`src/rtl/xor_rr_scheduler.sv`:
```
// rtl/xor_rr_scheduler.sv - round-robin shared XOR datapath with one-entry result slot
module xor_bitwise #(
  parameter int WIDTH = 16
) (
  input  logic [WIDTH-1:0] a,
  input  logic [WIDTH-1:0] b,
  output logic [WIDTH-1:0] y
);
  assign y = a ^ b;
endmodule

module xor_rr_scheduler #(
  parameter int WIDTH = 16,
  parameter int N     = 4,
  localparam int ID_W = $clog2(N)
) (
  input  logic               clk,
  input  logic               rst,
  input  logic [N-1:0]       req_valid,
  input  logic [N*WIDTH-1:0] req_a,
  input  logic [N*WIDTH-1:0] req_b,
  output logic [N-1:0]       req_ready,
  output logic               res_valid,
  output logic [WIDTH-1:0]   res_data,
  output logic [ID_W-1:0]    res_id,
  input  logic               res_ready,
  output logic [15:0]        op_count
);
  localparam logic [ID_W-1:0] LAST  = ID_W'(N - 1);
  localparam logic [ID_W:0]   N_EXT = (ID_W + 1)'(N);

  logic [ID_W-1:0]  ptr;
  logic [2*N-1:0]   dbl;
  logic [N-1:0]     rot;
  logic [ID_W-1:0]  off;
  logic [ID_W:0]    sum;
  logic [ID_W-1:0]  g;
  logic             found;
  logic             space;
  logic             grant;
  logic [WIDTH-1:0] a_sel;
  logic [WIDTH-1:0] b_sel;
  logic [WIDTH-1:0] x_res;

  // Rotate requests so ptr sits at bit 0; the lowest set bit is the winner's offset.
  always_comb begin
    dbl   = {req_valid, req_valid} >> ptr;
    rot   = dbl[N-1:0];
    found = 1'b0;
    off   = '0;
    for (int k = N - 1; k >= 0; k--) begin
      if (rot[k]) begin
        found = 1'b1;
        off   = ID_W'(k);
      end
    end
    sum = {1'b0, ptr} + {1'b0, off};
    if (sum >= N_EXT) sum = sum - N_EXT;
    g = sum[ID_W-1:0];
  end

  assign space     = !res_valid || res_ready;
  assign grant     = space && found && !rst;
  assign req_ready = grant ? (N'(1) << g) : '0;

  always_comb begin
    a_sel = '0;
    b_sel = '0;
    for (int i = 0; i < N; i++) begin
      if (g == ID_W'(i)) begin
        a_sel = req_a[i*WIDTH +: WIDTH];
        b_sel = req_b[i*WIDTH +: WIDTH];
      end
    end
  end

  xor_bitwise #(.WIDTH(WIDTH)) u_xor (
    .a (a_sel),
    .b (b_sel),
    .y (x_res)
  );

  always_ff @(posedge clk) begin
    if (rst) begin
      res_valid <= 1'b0;
      res_data  <= '0;
      res_id    <= '0;
      op_count  <= '0;
      ptr       <= '0;
    end else if (grant) begin
      res_valid <= 1'b1;
      res_data  <= x_res;
      res_id    <= g;
      op_count  <= op_count + 16'd1;
      ptr       <= (g == LAST) ? '0 : g + 1'b1;
    end else if (res_valid && res_ready) begin
      res_valid <= 1'b0;
    end
  end
endmodule

```
`config.mk`:
```
export PLATFORM = ihp-sg13g2
export DESIGN_NAME = xor_rr_scheduler
export DESIGN_NICKNAME = d
export VERILOG_FILES = /design/src/rtl/xor_rr_scheduler.sv
export SDC_FILE = /design/constraint.sdc
export NUM_CORES = 1
export LEC_CHECK = 0
export BUFFER_PORTS_ARGS = -buffer_cell sg13g2_buf_2
export CORE_ASPECT_RATIO = 2
export CORE_MARGIN = 20
export CORE_UTILIZATION = 25
export DETAILED_ROUTE_END_ITERATION = 7
export PLACE_DENSITY_LB_ADDON = 0.15
export SYNTH_ARGS = -nofsm -noshare
export SYNTH_HDL_FRONTEND = slang
export SYNTH_SLANG_ARGS = --single-unit
```
`constraint.sdc`:
```
create_clock -name clk -period 2.7 [get_ports clk]
set_input_delay 0.405 -clock clk [delete_from_list [all_inputs] [get_ports clk]]
set_output_delay 0.405 -clock clk [all_outputs]
set_load 0.005 [all_outputs]
```
`ihp-sg13g2_excerpts/config.mk`:
```
# Some lines of ihp-sg13g2/config.mk
# A value set with ?= is a default, which the design's own settings replace.
export DONT_USE_CELLS += \
sg13g2_lgcp_1 \
sg13g2_sighold \
sg13g2_slgcp_1 \
sg13g2_dfrbp_2
export MIN_ROUTING_LAYER    ?= Metal2
export MAX_ROUTING_LAYER    ?= Metal5
```
`ihp-sg13g2_excerpts/tech.lef`:
```
# Some lines of ihp-sg13g2/lef/sg13g2_tech.lef
LAYER Metal1
  TYPE ROUTING ;
  DIRECTION HORIZONTAL ;
  PITCH 0.42 ;
  WIDTH 0.16 ;
END Metal1
LAYER Metal2
  TYPE ROUTING ;
  DIRECTION VERTICAL ;
  PITCH 0.48 ;
  WIDTH 0.20 ;
END Metal2
LAYER Metal3
  TYPE ROUTING ;
  DIRECTION HORIZONTAL ;
  PITCH 0.42 ;
  WIDTH 0.20 ;
END Metal3
LAYER Metal4
  TYPE ROUTING ;
  DIRECTION VERTICAL ;
  PITCH 0.48 ;
  WIDTH 0.20 ;
END Metal4
LAYER Metal5
  TYPE ROUTING ;
  DIRECTION HORIZONTAL ;
  PITCH 0.42 ;
  WIDTH 0.20 ;
END Metal5
# Some lines of ihp-sg13g2/lef/sg13g2_stdcell.lef
SITE CoreSite
  CLASS CORE ;
  SIZE 0.48 BY 3.78 ;
END CoreSite
```
`ihp-sg13g2_excerpts/setRC.tcl`:
```
# Some lines of ihp-sg13g2/setRC.tcl
# Resistance in kohm and capacitance in pF, per um of wire. Final timing uses extracted values instead.
set_layer_rc -layer Metal2 -resistance 2.53519E-03 -capacitance 1.69121E-04
set_layer_rc -layer Metal3 -resistance 1.54329E-03 -capacitance 1.82832E-04
set_layer_rc -layer Metal4 -resistance 6.31424E-04 -capacitance 1.66454E-04
set_layer_rc -layer Metal5 -resistance 6.84051E-04 -capacitance 8.57431E-05
set_wire_rc -signal -resistance 2.07259E-03 -capacitance 1.73072E-04
set_wire_rc -clock -resistance 2.48603E-03 -capacitance 1.44812E-04
```
`ihp-sg13g2_excerpts/cells.lib`:
```
/* Parts of the Liberty data used for synthesis and timing (excerpt, values as in the source).
   Cells: for some kinds of gate, the type with the most total area after synthesis (run 1). Some
   cells of the worst setup path after layout (run 1) are included. Some of that path's arcs have
   their delay table, in full. Where several tables fit an arc's edges, the slowest sets its delay;
   tables that set no delay on this path are left out. Everything else is left out. */
/* ihp-sg13g2/lib/sg13g2_stdcell_typ_1p20V_25C.lib */
library (sg13g2_stdcell_typ_1p20V_25C) {
  delay_model : table_lookup;
  capacitive_load_unit (1,pf);
  leakage_power_unit : "1pW";
  time_unit : "1ns";
  voltage_unit : "1V";
  input_threshold_pct_fall : 50;
  input_threshold_pct_rise : 50;
  nom_temperature : 25;
  nom_voltage : 1.2;
  output_threshold_pct_fall : 50;
  output_threshold_pct_rise : 50;
  slew_lower_threshold_pct_fall : 20;
  slew_lower_threshold_pct_rise : 20;
  slew_upper_threshold_pct_fall : 80;
  slew_upper_threshold_pct_rise : 80;
  operating_conditions (sg13g2_stdcell_typ_1p20V_25C) {
    process : 1;
    temperature : 25;
    voltage : 1.2;
  }
  lu_table_template (TIMING_DELAY_7x7ds1) {
    variable_1 : input_net_transition;
    variable_2 : total_output_net_capacitance;
  }
  cell (sg13g2_buf_2) {
    area : 9.072;
    pin (X) {
      direction : "output";
      function : "A";
      max_capacitance : 0.6;
      timing () {
        related_pin : "A";
        timing_sense : positive_unate;
        timing_type : combinational;
        cell_rise (TIMING_DELAY_7x7ds1) {
          index_1 ("0.0186, 0.0966, 0.174, 0.3294, 0.6408, 1.263, 2.5074");
          index_2 ("0.001, 0.0468, 0.078, 0.1296, 0.216, 0.36, 0.6");
          values ( \
            "0.0560683, 0.126202, 0.169967, 0.241918, 0.362315, 0.562233, 0.895548", \
            "0.0935084, 0.164723, 0.20844, 0.280341, 0.400506, 0.601202, 0.934418", \
            "0.117733, 0.190429, 0.234213, 0.306203, 0.42641, 0.626761, 0.960431", \
            "0.152792, 0.229717, 0.272788, 0.344359, 0.46425, 0.664215, 0.997503", \
            "0.200937, 0.287749, 0.330368, 0.401223, 0.520785, 0.719891, 1.05289", \
            "0.26609, 0.368462, 0.411913, 0.48229, 0.601108, 0.800279, 1.13212", \
            "0.354724, 0.48041, 0.528316, 0.600564, 0.719995, 0.917843, 1.24889" \
          );
        }
      }
    }
    pin (A) {
      direction : "input";
      capacitance : 0.00261926;
    }
  }
  cell (sg13g2_dfrbpq_1) {
    area : 48.9888;
    cell_leakage_power : 510.516;
    pin (Q) {
      direction : "output";
      function : "IQ";
      max_capacitance : 0.3;
    }
    pin (CLK) {
      direction : "input";
      capacitance : 0.00276968;
    }
    pin (D) {
      direction : "input";
      capacitance : 0.00141962;
    }
    pin (RESET_B) {
      direction : "input";
      capacitance : 0.00508666;
    }
    ff (IQ,IQN) {
      clear : "RESET_B'";
      clocked_on : "CLK";
      next_state : "D";
    }
  }
  cell (sg13g2_mux2_1) {
    area : 18.144;
    cell_leakage_power : 246.339;
    pin (X) {
      direction : "output";
      function : "(!S*A0)+(S*A1)";
      max_capacitance : 0.3;
      timing () {
        related_pin : "S";
        timing_sense : negative_unate;
        timing_type : combinational;
        when : "(A0 * !A1)";
        cell_fall (TIMING_DELAY_7x7ds1) {
          index_1 ("0.0186, 0.0966, 0.174, 0.3294, 0.6408, 1.263, 2.5074");
          index_2 ("0.001, 0.0234, 0.039, 0.0648, 0.108, 0.18, 0.3");
          values ( \
            "0.138607, 0.204684, 0.240811, 0.299048, 0.395457, 0.555442, 0.821987", \
            "0.171992, 0.237997, 0.274246, 0.332492, 0.428918, 0.58914, 0.855724", \
            "0.193266, 0.259153, 0.295551, 0.353757, 0.450214, 0.610351, 0.876965", \
            "0.223782, 0.289763, 0.326061, 0.384371, 0.480781, 0.640974, 0.90745", \
            "0.268417, 0.334422, 0.370815, 0.429111, 0.525507, 0.685743, 0.952196", \
            "0.330238, 0.396961, 0.433315, 0.491585, 0.588106, 0.748273, 1.01484", \
            "0.412935, 0.481315, 0.517845, 0.576458, 0.672935, 0.833431, 1.0999" \
          );
        }
      }
    }
    pin (A0) {
      direction : "input";
      capacitance : 0.00278055;
    }
    pin (A1) {
      direction : "input";
      capacitance : 0.00288461;
    }
    pin (S) {
      direction : "input";
      capacitance : 0.00505031;
    }
  }
  cell (sg13g2_nor2_1) {
    area : 7.2576;
    cell_leakage_power : 82.9235;
    pin (Y) {
      direction : "output";
      function : "!(A+B)";
      max_capacitance : 0.3;
    }
    pin (A) {
      direction : "input";
      capacitance : 0.00304068;
    }
    pin (B) {
      direction : "input";
      capacitance : 0.00291906;
    }
  }
  cell (sg13g2_o21ai_1) {
    area : 9.072;
    cell_leakage_power : 126.64;
    pin (Y) {
      direction : "output";
      function : "!((A1+A2)*B1)";
      max_capacitance : 0.3;
    }
    pin (A1) {
      direction : "input";
      capacitance : 0.00337155;
    }
    pin (A2) {
      direction : "input";
      capacitance : 0.0033406;
    }
    pin (B1) {
      direction : "input";
      capacitance : 0.00320963;
    }
  }
  cell (sg13g2_xor2_1) {
    area : 14.5152;
    cell_leakage_power : 184.817;
    pin (X) {
      direction : "output";
      function : "(A^B)";
      max_capacitance : 0.3;
    }
    pin (A) {
      direction : "input";
      capacitance : 0.00574527;
    }
    pin (B) {
      direction : "input";
      capacitance : 0.00513561;
    }
  }
}
```
; ---- Cells and area after synthesis (run 1), for the excerpt's cell types
[synth_cells_by_type]
columns = cell, n, area_um2
row1 = dfrbpq_1, 37, 1812.6
row2 = mux2_1, 26, 471.7
row3 = o21ai_1, 44, 399.2
row4 = xor2_1, 21, 304.8
row5 = nor2_1, 35, 254.0
row6 = buf_2, 10, 90.7
row7 = other types (29), 212, 2390.5
row8 = total, 385, 5723.6

; ---- Slew, load and delay along the final worst setup path (run 1)
; With extracted wires. A load is pins plus wire; the timer also models wire resistance, so a delay can differ from the table's value at that load.
[layout_path_start]
path_type = input port to flip-flop
input_arrival_ns = 0.4050
[layout_arcs]
columns = cell, arc, edges, input_wire_delay_ns, in_slew_ns, load_pF, cell_delay_ns
row1 = buf_2, A -> X, rise -> rise, 0.0000, 0.0001, 0.0257, 0.0847
row2 = buf_1, A -> X, rise -> rise, 0.0002, 0.0612, 0.0349, 0.1656
row3 = or2_1, B -> X, rise -> rise, 0.0003, 0.1477, 0.0152, 0.1428
row4 = nand2b_1, B -> Y, rise -> fall, 0.0001, 0.0716, 0.0054, 0.0741
row5 = a221oi_1, B1 -> Y, fall -> rise, 0.0001, 0.0491, 0.0076, 0.1658
row6 = buf_1, A -> X, rise -> rise, 0.0001, 0.1604, 0.0381, 0.2071
row7 = buf_2, A -> X, rise -> rise, 0.0013, 0.1613, 0.0467, 0.1857
row8 = buf_1, A -> X, rise -> rise, 0.0004, 0.1031, 0.0182, 0.1357
row9 = mux2_1, S -> X, rise -> fall, 0.0002, 0.0828, 0.0045, 0.1764
row10 = a221oi_1, B1 -> Y, fall -> rise, 0.0000, 0.0385, 0.0070, 0.1561
row11 = xor2_1, A -> X, rise -> rise, 0.0000, 0.1532, 0.0042, 0.1459
row12 = o21ai_1, A2 -> Y, rise -> fall, 0.0000, 0.0720, 0.0019, 0.0593
[layout_capture]
arrival_time_ns = 2.1070
required_time_ns = 2.7533
path_slack_ns = 0.6463

==> results of run 1 <==
[flip-flops by register name, summed over array words and instances, names as in the netlist]
signal     count
op_count      16
ptr            2
res_data      16
res_id         2
res_valid      1
[worst max-delay path, cell delays in order]
cell and delay [ns]:
buf_2 0.08, buf_1 0.17, or2_1 0.14, nand2b_1 0.07, a221oi_1 0.17, buf_1 0.21
buf_2 0.19, buf_1 0.14, mux2_1 0.18, a221oi_1 0.16, xor2_1 0.15, o21ai_1 0.06
[final timing paths]
path | to | slack [ns] | depth (start not counted) | from
max reg2reg | res_data[5]$_SDFFE_PP0P_ | 0.75 | 11 | ptr[1]$_SDFFE_PP0P_
min reg2reg | res_data[7]$_SDFFE_PP0P_ | 0.28 | 2 | res_data[7]$_SDFFE_PP0P_
max | res_data[5]$_SDFFE_PP0P_ | 0.65 | 12 | req_valid[1]
min | res_data[7]$_SDFFE_PP0P_ | 0.28 | 2 | res_data[7]$_SDFFE_PP0P_
[cells by family after synthesis]
logic type | share of synthesized area
other | 0.00127
AOI/OAI and AO/OA | 0.172
xor gates and xnor gates | 0.0685
buffers and inverters | 0.132
and+or+nand+nor | 0.213
DFF | 0.317
muxes | 0.0964
[per-stage QoR]
step                      area [um^2]  power [W]  cells
final                            7510    0.00177    614
after global routing             7510    0.00187    614
after CTS                        7510    0.00179    614
after detailed placement         7280    0.00138    602
after global placement           7280    0.00137    602
after floorplan                  5990    0.00122    421
[final cells by class]
class,instances,share of cell area
Clock inverter,3,0.00218
Tie cell,37,0.0358
Timing Repair Buffer,215,0.250
Clock buffer,9,0.0283
Inverter,31,0.0225
Sequential cell,37,0.241
Multi-Input combinational cell,282,0.419
[where the power goes]
part	internal [W]	switching, W	total (W)
sequential	0.000830	0.0000266	0.000856
combinational	0.000256	0.000249	0.000505
clock	0.000248	0.000157	0.000406
total	0.00133	0.000432	0.00177
[layout by cell type, fill, tap and decap left out, types with 3 or more instances in the layout]
cell,count
a21o_1,5
a21oi_1,9
a221oi_1,14
a22oi_1,22
and2_1,18
and3_1,3
buf_1,39
buf_2,176
buf_8,9
dfrbpq_1,37
inv_1,34
mux2_1,26
mux2_2,4
nand2_1,14
nand2b_1,5
nand3_1,10
nand3b_1,12
nand4_1,4
nor2_1,35
nor2b_1,10
nor3_1,6
nor3_2,3
o21ai_1,44
or2_1,3
or3_1,3
tiehi,37
xnor2_1,6
xor2_1,21
[routing by layer]
layer	part of all wire	vias to the layer above	track usage
Metal2	0.47	1522	0.144
Metal3	0.52	59	0.116
Metal5	0	-	0
Metal4	0.018	0	0.000244
Metal1	-	1784	-
[Yosys cell counts (3+ instances only)]
| cell | n |
|---|---|
| or3_1 | 3 |
| mux2_2 | 4 |
| a22oi_1 | 22 |
| o21ai_1 | 44 |
| nand2b_1 | 5 |
| a21o_1 | 5 |
| or2_1 | 3 |
| buf_1 | 4 |
| and2_1 | 18 |
| buf_8 | 6 |
| xnor2_1 | 6 |
| nor2b_1 | 10 |
| nand2_1 | 14 |
| buf_16 | 4 |
| nand4_1 | 4 |
| buf_4 | 10 |
| nand3_1 | 10 |
| and3_1 | 3 |
| mux2_1 | 26 |
| buf_2 | 10 |
| nor2_1 | 35 |
| xor2_1 | 21 |
| a21oi_1 | 9 |
| nand3b_1 | 12 |
| inv_1 | 31 |
| a221oi_1 | 14 |
| nor3_1 | 6 |
| dfrbpq_1 | 37 |
| nor3_2 | 3 |
==> results.yml, run 1 <==
global_routing:
  grt_pass1_wl_mm: 25.8
  gr-total-overflow: 0
  grt_pass1_vias: 3619
  antenna_found_initial: 0
  grt_max_degree: 9
  grt_usage: 0.0645
floorplan:
  tap_cells: 0
  die_y_um: 254
  num_rows: 55
  die_area_um2: 37300
  start_util: 0.258
  io_pins: 174
  die_w_um: 147
  core-area_um2: 22200
routing:
  wirelength_mm: 17.5
  drc: 0
  vias: 3365
  drtPass1Iterations: 4
  route.metal4.wl_um: 310
  post_drt_wl_per_cell_um: 28.5
  vias_per_cell: 5.48
  metal2Wirelength_mm: 8.15
  drtIter0Drc: 156
  antenna_left: 0
  metal3_length_mm: 9.03
clock_network:
  cts_tree: "built"
  clk_latency_ns: 0.18
  clk_pin_slew_ns: 0.03
  cts_post_setup_buffers_inserted: 0
  cts_made_buffers: 9
  cts_root_buffer: "buf_8"
  cts.sinks: 37
  cts_buffer_depth: 2
  h-tree-depth: 3
  ctsHoldBuffers: 0
  cts_resized: 0
yosys:
  postSynthAreaPerCell_um2: 14.9
  synth_seq_cells: 37
  syn_area_um2: 5720
  netlist_instances: 385
  yosysSeqAreaShare: 0.317
  ys.flop_type: "dfrbpq_1"
  yosysWarnings: 1
  synth_top_area_frac: 0.317
  ys_types: 35
  yosysTopAreaCell: "dfrbpq_1"
  yosys-top-cells-area: "dfrbpq_1, mux2_1, o21ai_1"
layout:
  final_nets: 748
  layout-drive-gt1-share: 0.318
  antenna_cells: 0
  area_delta_synth_final_pct: 31.1
  utilization: 0.339
  multiInputGateArea_um2: 3150
  n_fill_cell: 1527
  regArea_um2: 1810
placement:
  gp_congestion: 0.650
  io_buffers: 173
  dp_slack_ns: 0.435
  dp_hpwl_mm: 14.9
timing:
  fin_tns_setup_ns: 0
  setup_ws_ns: 0.646
  rsz0062_at_grt: "false"
  worstMarginPinSlew_ns: 0.398
  slew_headroom: 0.841
  fin_hold_ws_ns: 0.279
  finalMaxSlewViolations: 0
  drv_fanout: 0
  hold_viol_final: 0
  finalCriticalPeriod_ns: 2.05
  finClkSkew_ns: 0.00347
  fin_crit_sh: 0.761
  setup_viol: 0
  fmax_mhz: 487
worst_setup_path:
  critPathLaunchType: "primary input"
  cp-end-kind: "flop"
  arrival_ns: 2.11
  worstPathRequired_ns: 2.75
  path_class: "in -> reg"
  cp_max_fo: 8
run:
  cap_violations: 0
power:
  powerDensity_nw_per_um2: 235
  ir_drop_mv: 3.24
  p_leak_nw: 942
outcome:
  status: "finished clean"
worst_hold_path:
  hold_class: "reg -> reg"
(Power assumes the default switching activity.)
==> run 2, diff against run 1 <==
Clock period 2.7 ns to 2.1 ns, I/O delays scaled along.
==> run 2 against run 1 <==
  * Non-clock buffer count grew 1
  * Via count down 1.2%
  * Sequential power up 29%
  * Critical path depth decreased by 4
  * Design area rose by 0.87%
  * Clock skew increased by 0.00064 ns
  * Routed wire length shrank 0.68%
  * Clock power grew 29%
  * Combinational power is 32% higher
  * Die area unchanged
  * Sequential cell count unchanged
  * Register-to-register slack worse by 0.44 ns
==> results.yml, run 2 (same netlist as run 1, synthesis figures left out) <==
outcome:
  status: "finished clean"
clock_network:
  clk_latency_ns: 0.17
  cts_buffer_depth: 2
  cts_post_setup_buffers_inserted: 0
  cts_made_buffers: 9
  cts_tree: "built"
  clk_pin_slew_ns: 0.03
  h-tree-depth: 3
  ctsHoldBuffers: 0
  cts_root_buffer: "buf_8"
  cts.sinks: 37
  cts_resized: 0
power:
  p_sw_w: 0.000563
  powerDensity_nw_per_um2: 303
  p_leak_nw: 938
  seqPwrFrac: 0.481
  p_clk_frac: 0.228
  swShare: 0.245
  p_int_w: 0.00173
  combPwrFrac: 0.291
  ir_drop_mv: 2.35
  power.total_w: 0.00230
layout:
  area_delta_synth_final_pct: 32.3
  top_regs: "op_count x16, res_data x16"
  layout_commonest_cell: "buf_2"
  antenna_cells: 0
  layout_common_cells: "buf_2, o21ai_1, dfrbpq_1, tiehi, nor2_1"
  layout-drive-gt1-share: 0.328
  final_nets: 749
  utilization: 0.342
  design_area_um2: 7570
worst_setup_path:
  arrival_ns: 1.49
  critPathLaunchType: "flop"
  worstPathRequired_ns: 1.78
  cpPeakStageDelay_ns: 0.25
  crit_slowest_cell: "dfrbpq_1"
  cp-end-kind: "primary output"
  cp_max_fo: 6
  path_buf_inv: 3
  path_cells: "buf_1, buf_1, nor2b_1, o21ai_1, and3_1, nand2_1, nor2b_1, buf_2"
  critPathTopFamily: "simple AND/OR/NAND/NOR gates"
  path_class: "reg -> out"
timing:
  slew_headroom: 0.882
  fmax_mhz: 553
  rsz0062_at_grt: "false"
  setup_viol: 0
  worstMarginPinSlew_ns: 0.297
  fin_tns_setup_ns: 0
  finalCriticalPeriod_ns: 1.81
  fin_crit_sh: 0.861
  setup_ws_ns: 0.291
  drv_fanout: 0
  hold_viol_final: 0
  finClkSkew_ns: 0.00411
  finalMaxSlewViolations: 0
global_routing:
  grt_pass1_vias: 3560
  grt_usage: 0.0635
  grt_pass1_wl_mm: 25.5
  grt_max_degree: 9
  gr-total-overflow: 0
  antenna_found_initial: 0
floorplan:
  die_w_um: 147
  die_area_um2: 37300
  die_y_um: 254
  start_util: 0.258
  io_pins: 174
  tap_cells: 0
  num_rows: 55
  core-area_um2: 22200
routing:
  drc: 0
  metal2Wirelength_mm: 8.01
  vias_per_cell: 5.41
  vias: 3326
  post_drt_wl_per_cell_um: 28.2
  drtPass1Iterations: 4
  wirelength_mm: 17.4
  route.metal4.wl_um: 381
  drtIter0Drc: 135
  antenna_left: 0
  metal3_length_mm: 8.97
placement:
  dp_hpwl_mm: 15.0
  io_buffers: 173
  gp_congestion: 0.646
  postPlaceCellArea_um2: 7340
  dp_slack_ns: 0.161
run:
  cap_violations: 0
worst_hold_path:
  hold_class: "reg -> reg"
-- run 2: final cells by class --
class | count | area, um^2
clock buffer | 9 | 212
clock inverter | 3 | 16.3
fill | 1534 | 14600
inverter | 31 | 169
multi-input combinational | 282 | 3150
sequential | 37 | 1810
tie | 37 | 269
timing repair buffer | 216 | 1950
-- run 2: worst min-delay path: stages (launching register included) --
cell	delay [ns]
dfrbpq_1	0.17
nand2_1	0.04
o21ai_1	0.04
-- run 2: path summary, 6_finish.rpt --
path                       startpoint                        to  slack (ns)  depth (start not counted)
min          res_data[7]$_SDFFE_PP0P_  res_data[7]$_SDFFE_PP0P_        0.28                          2
max reg2reg       ptr[1]$_SDFFE_PP0P_  res_data[3]$_SDFFE_PP0P_        0.31                         10
min reg2reg  res_data[7]$_SDFFE_PP0P_  res_data[7]$_SDFFE_PP0P_        0.28                          2
max               ptr[1]$_SDFFE_PP0P_              req_ready[1]        0.29                          8
-- run 2: per-stage QoR --
stage	hold slack, ns	instances
floorplan	0.270	421
global placement	0.277	603
detailed placement	0.278	603
CTS	0.287	615
global route	0.305	615
finish	0.281	615
-- run 2: layer usage --
metal | share of wire | up-vias | global-route usage
Metal1 | - | 1785 | -
Metal2 | 0.46 | 1475 | 0.144
Metal3 | 0.52 | 66 | 0.113
Metal4 | 0.022 | 0 | 0
Metal5 | 0 | - | 0
-- run 2: power groups by stage --
stage                     logic [W]  clock network, W  registers, W
after detailed placement   0.000672                 0       0.00111
after global routing       0.000737          0.000577       0.00111
after global placement     0.000667                 0       0.00111
final                      0.000667          0.000524       0.00110
after CTS                  0.000674          0.000543       0.00111
after floorplan            0.000469                 0       0.00110
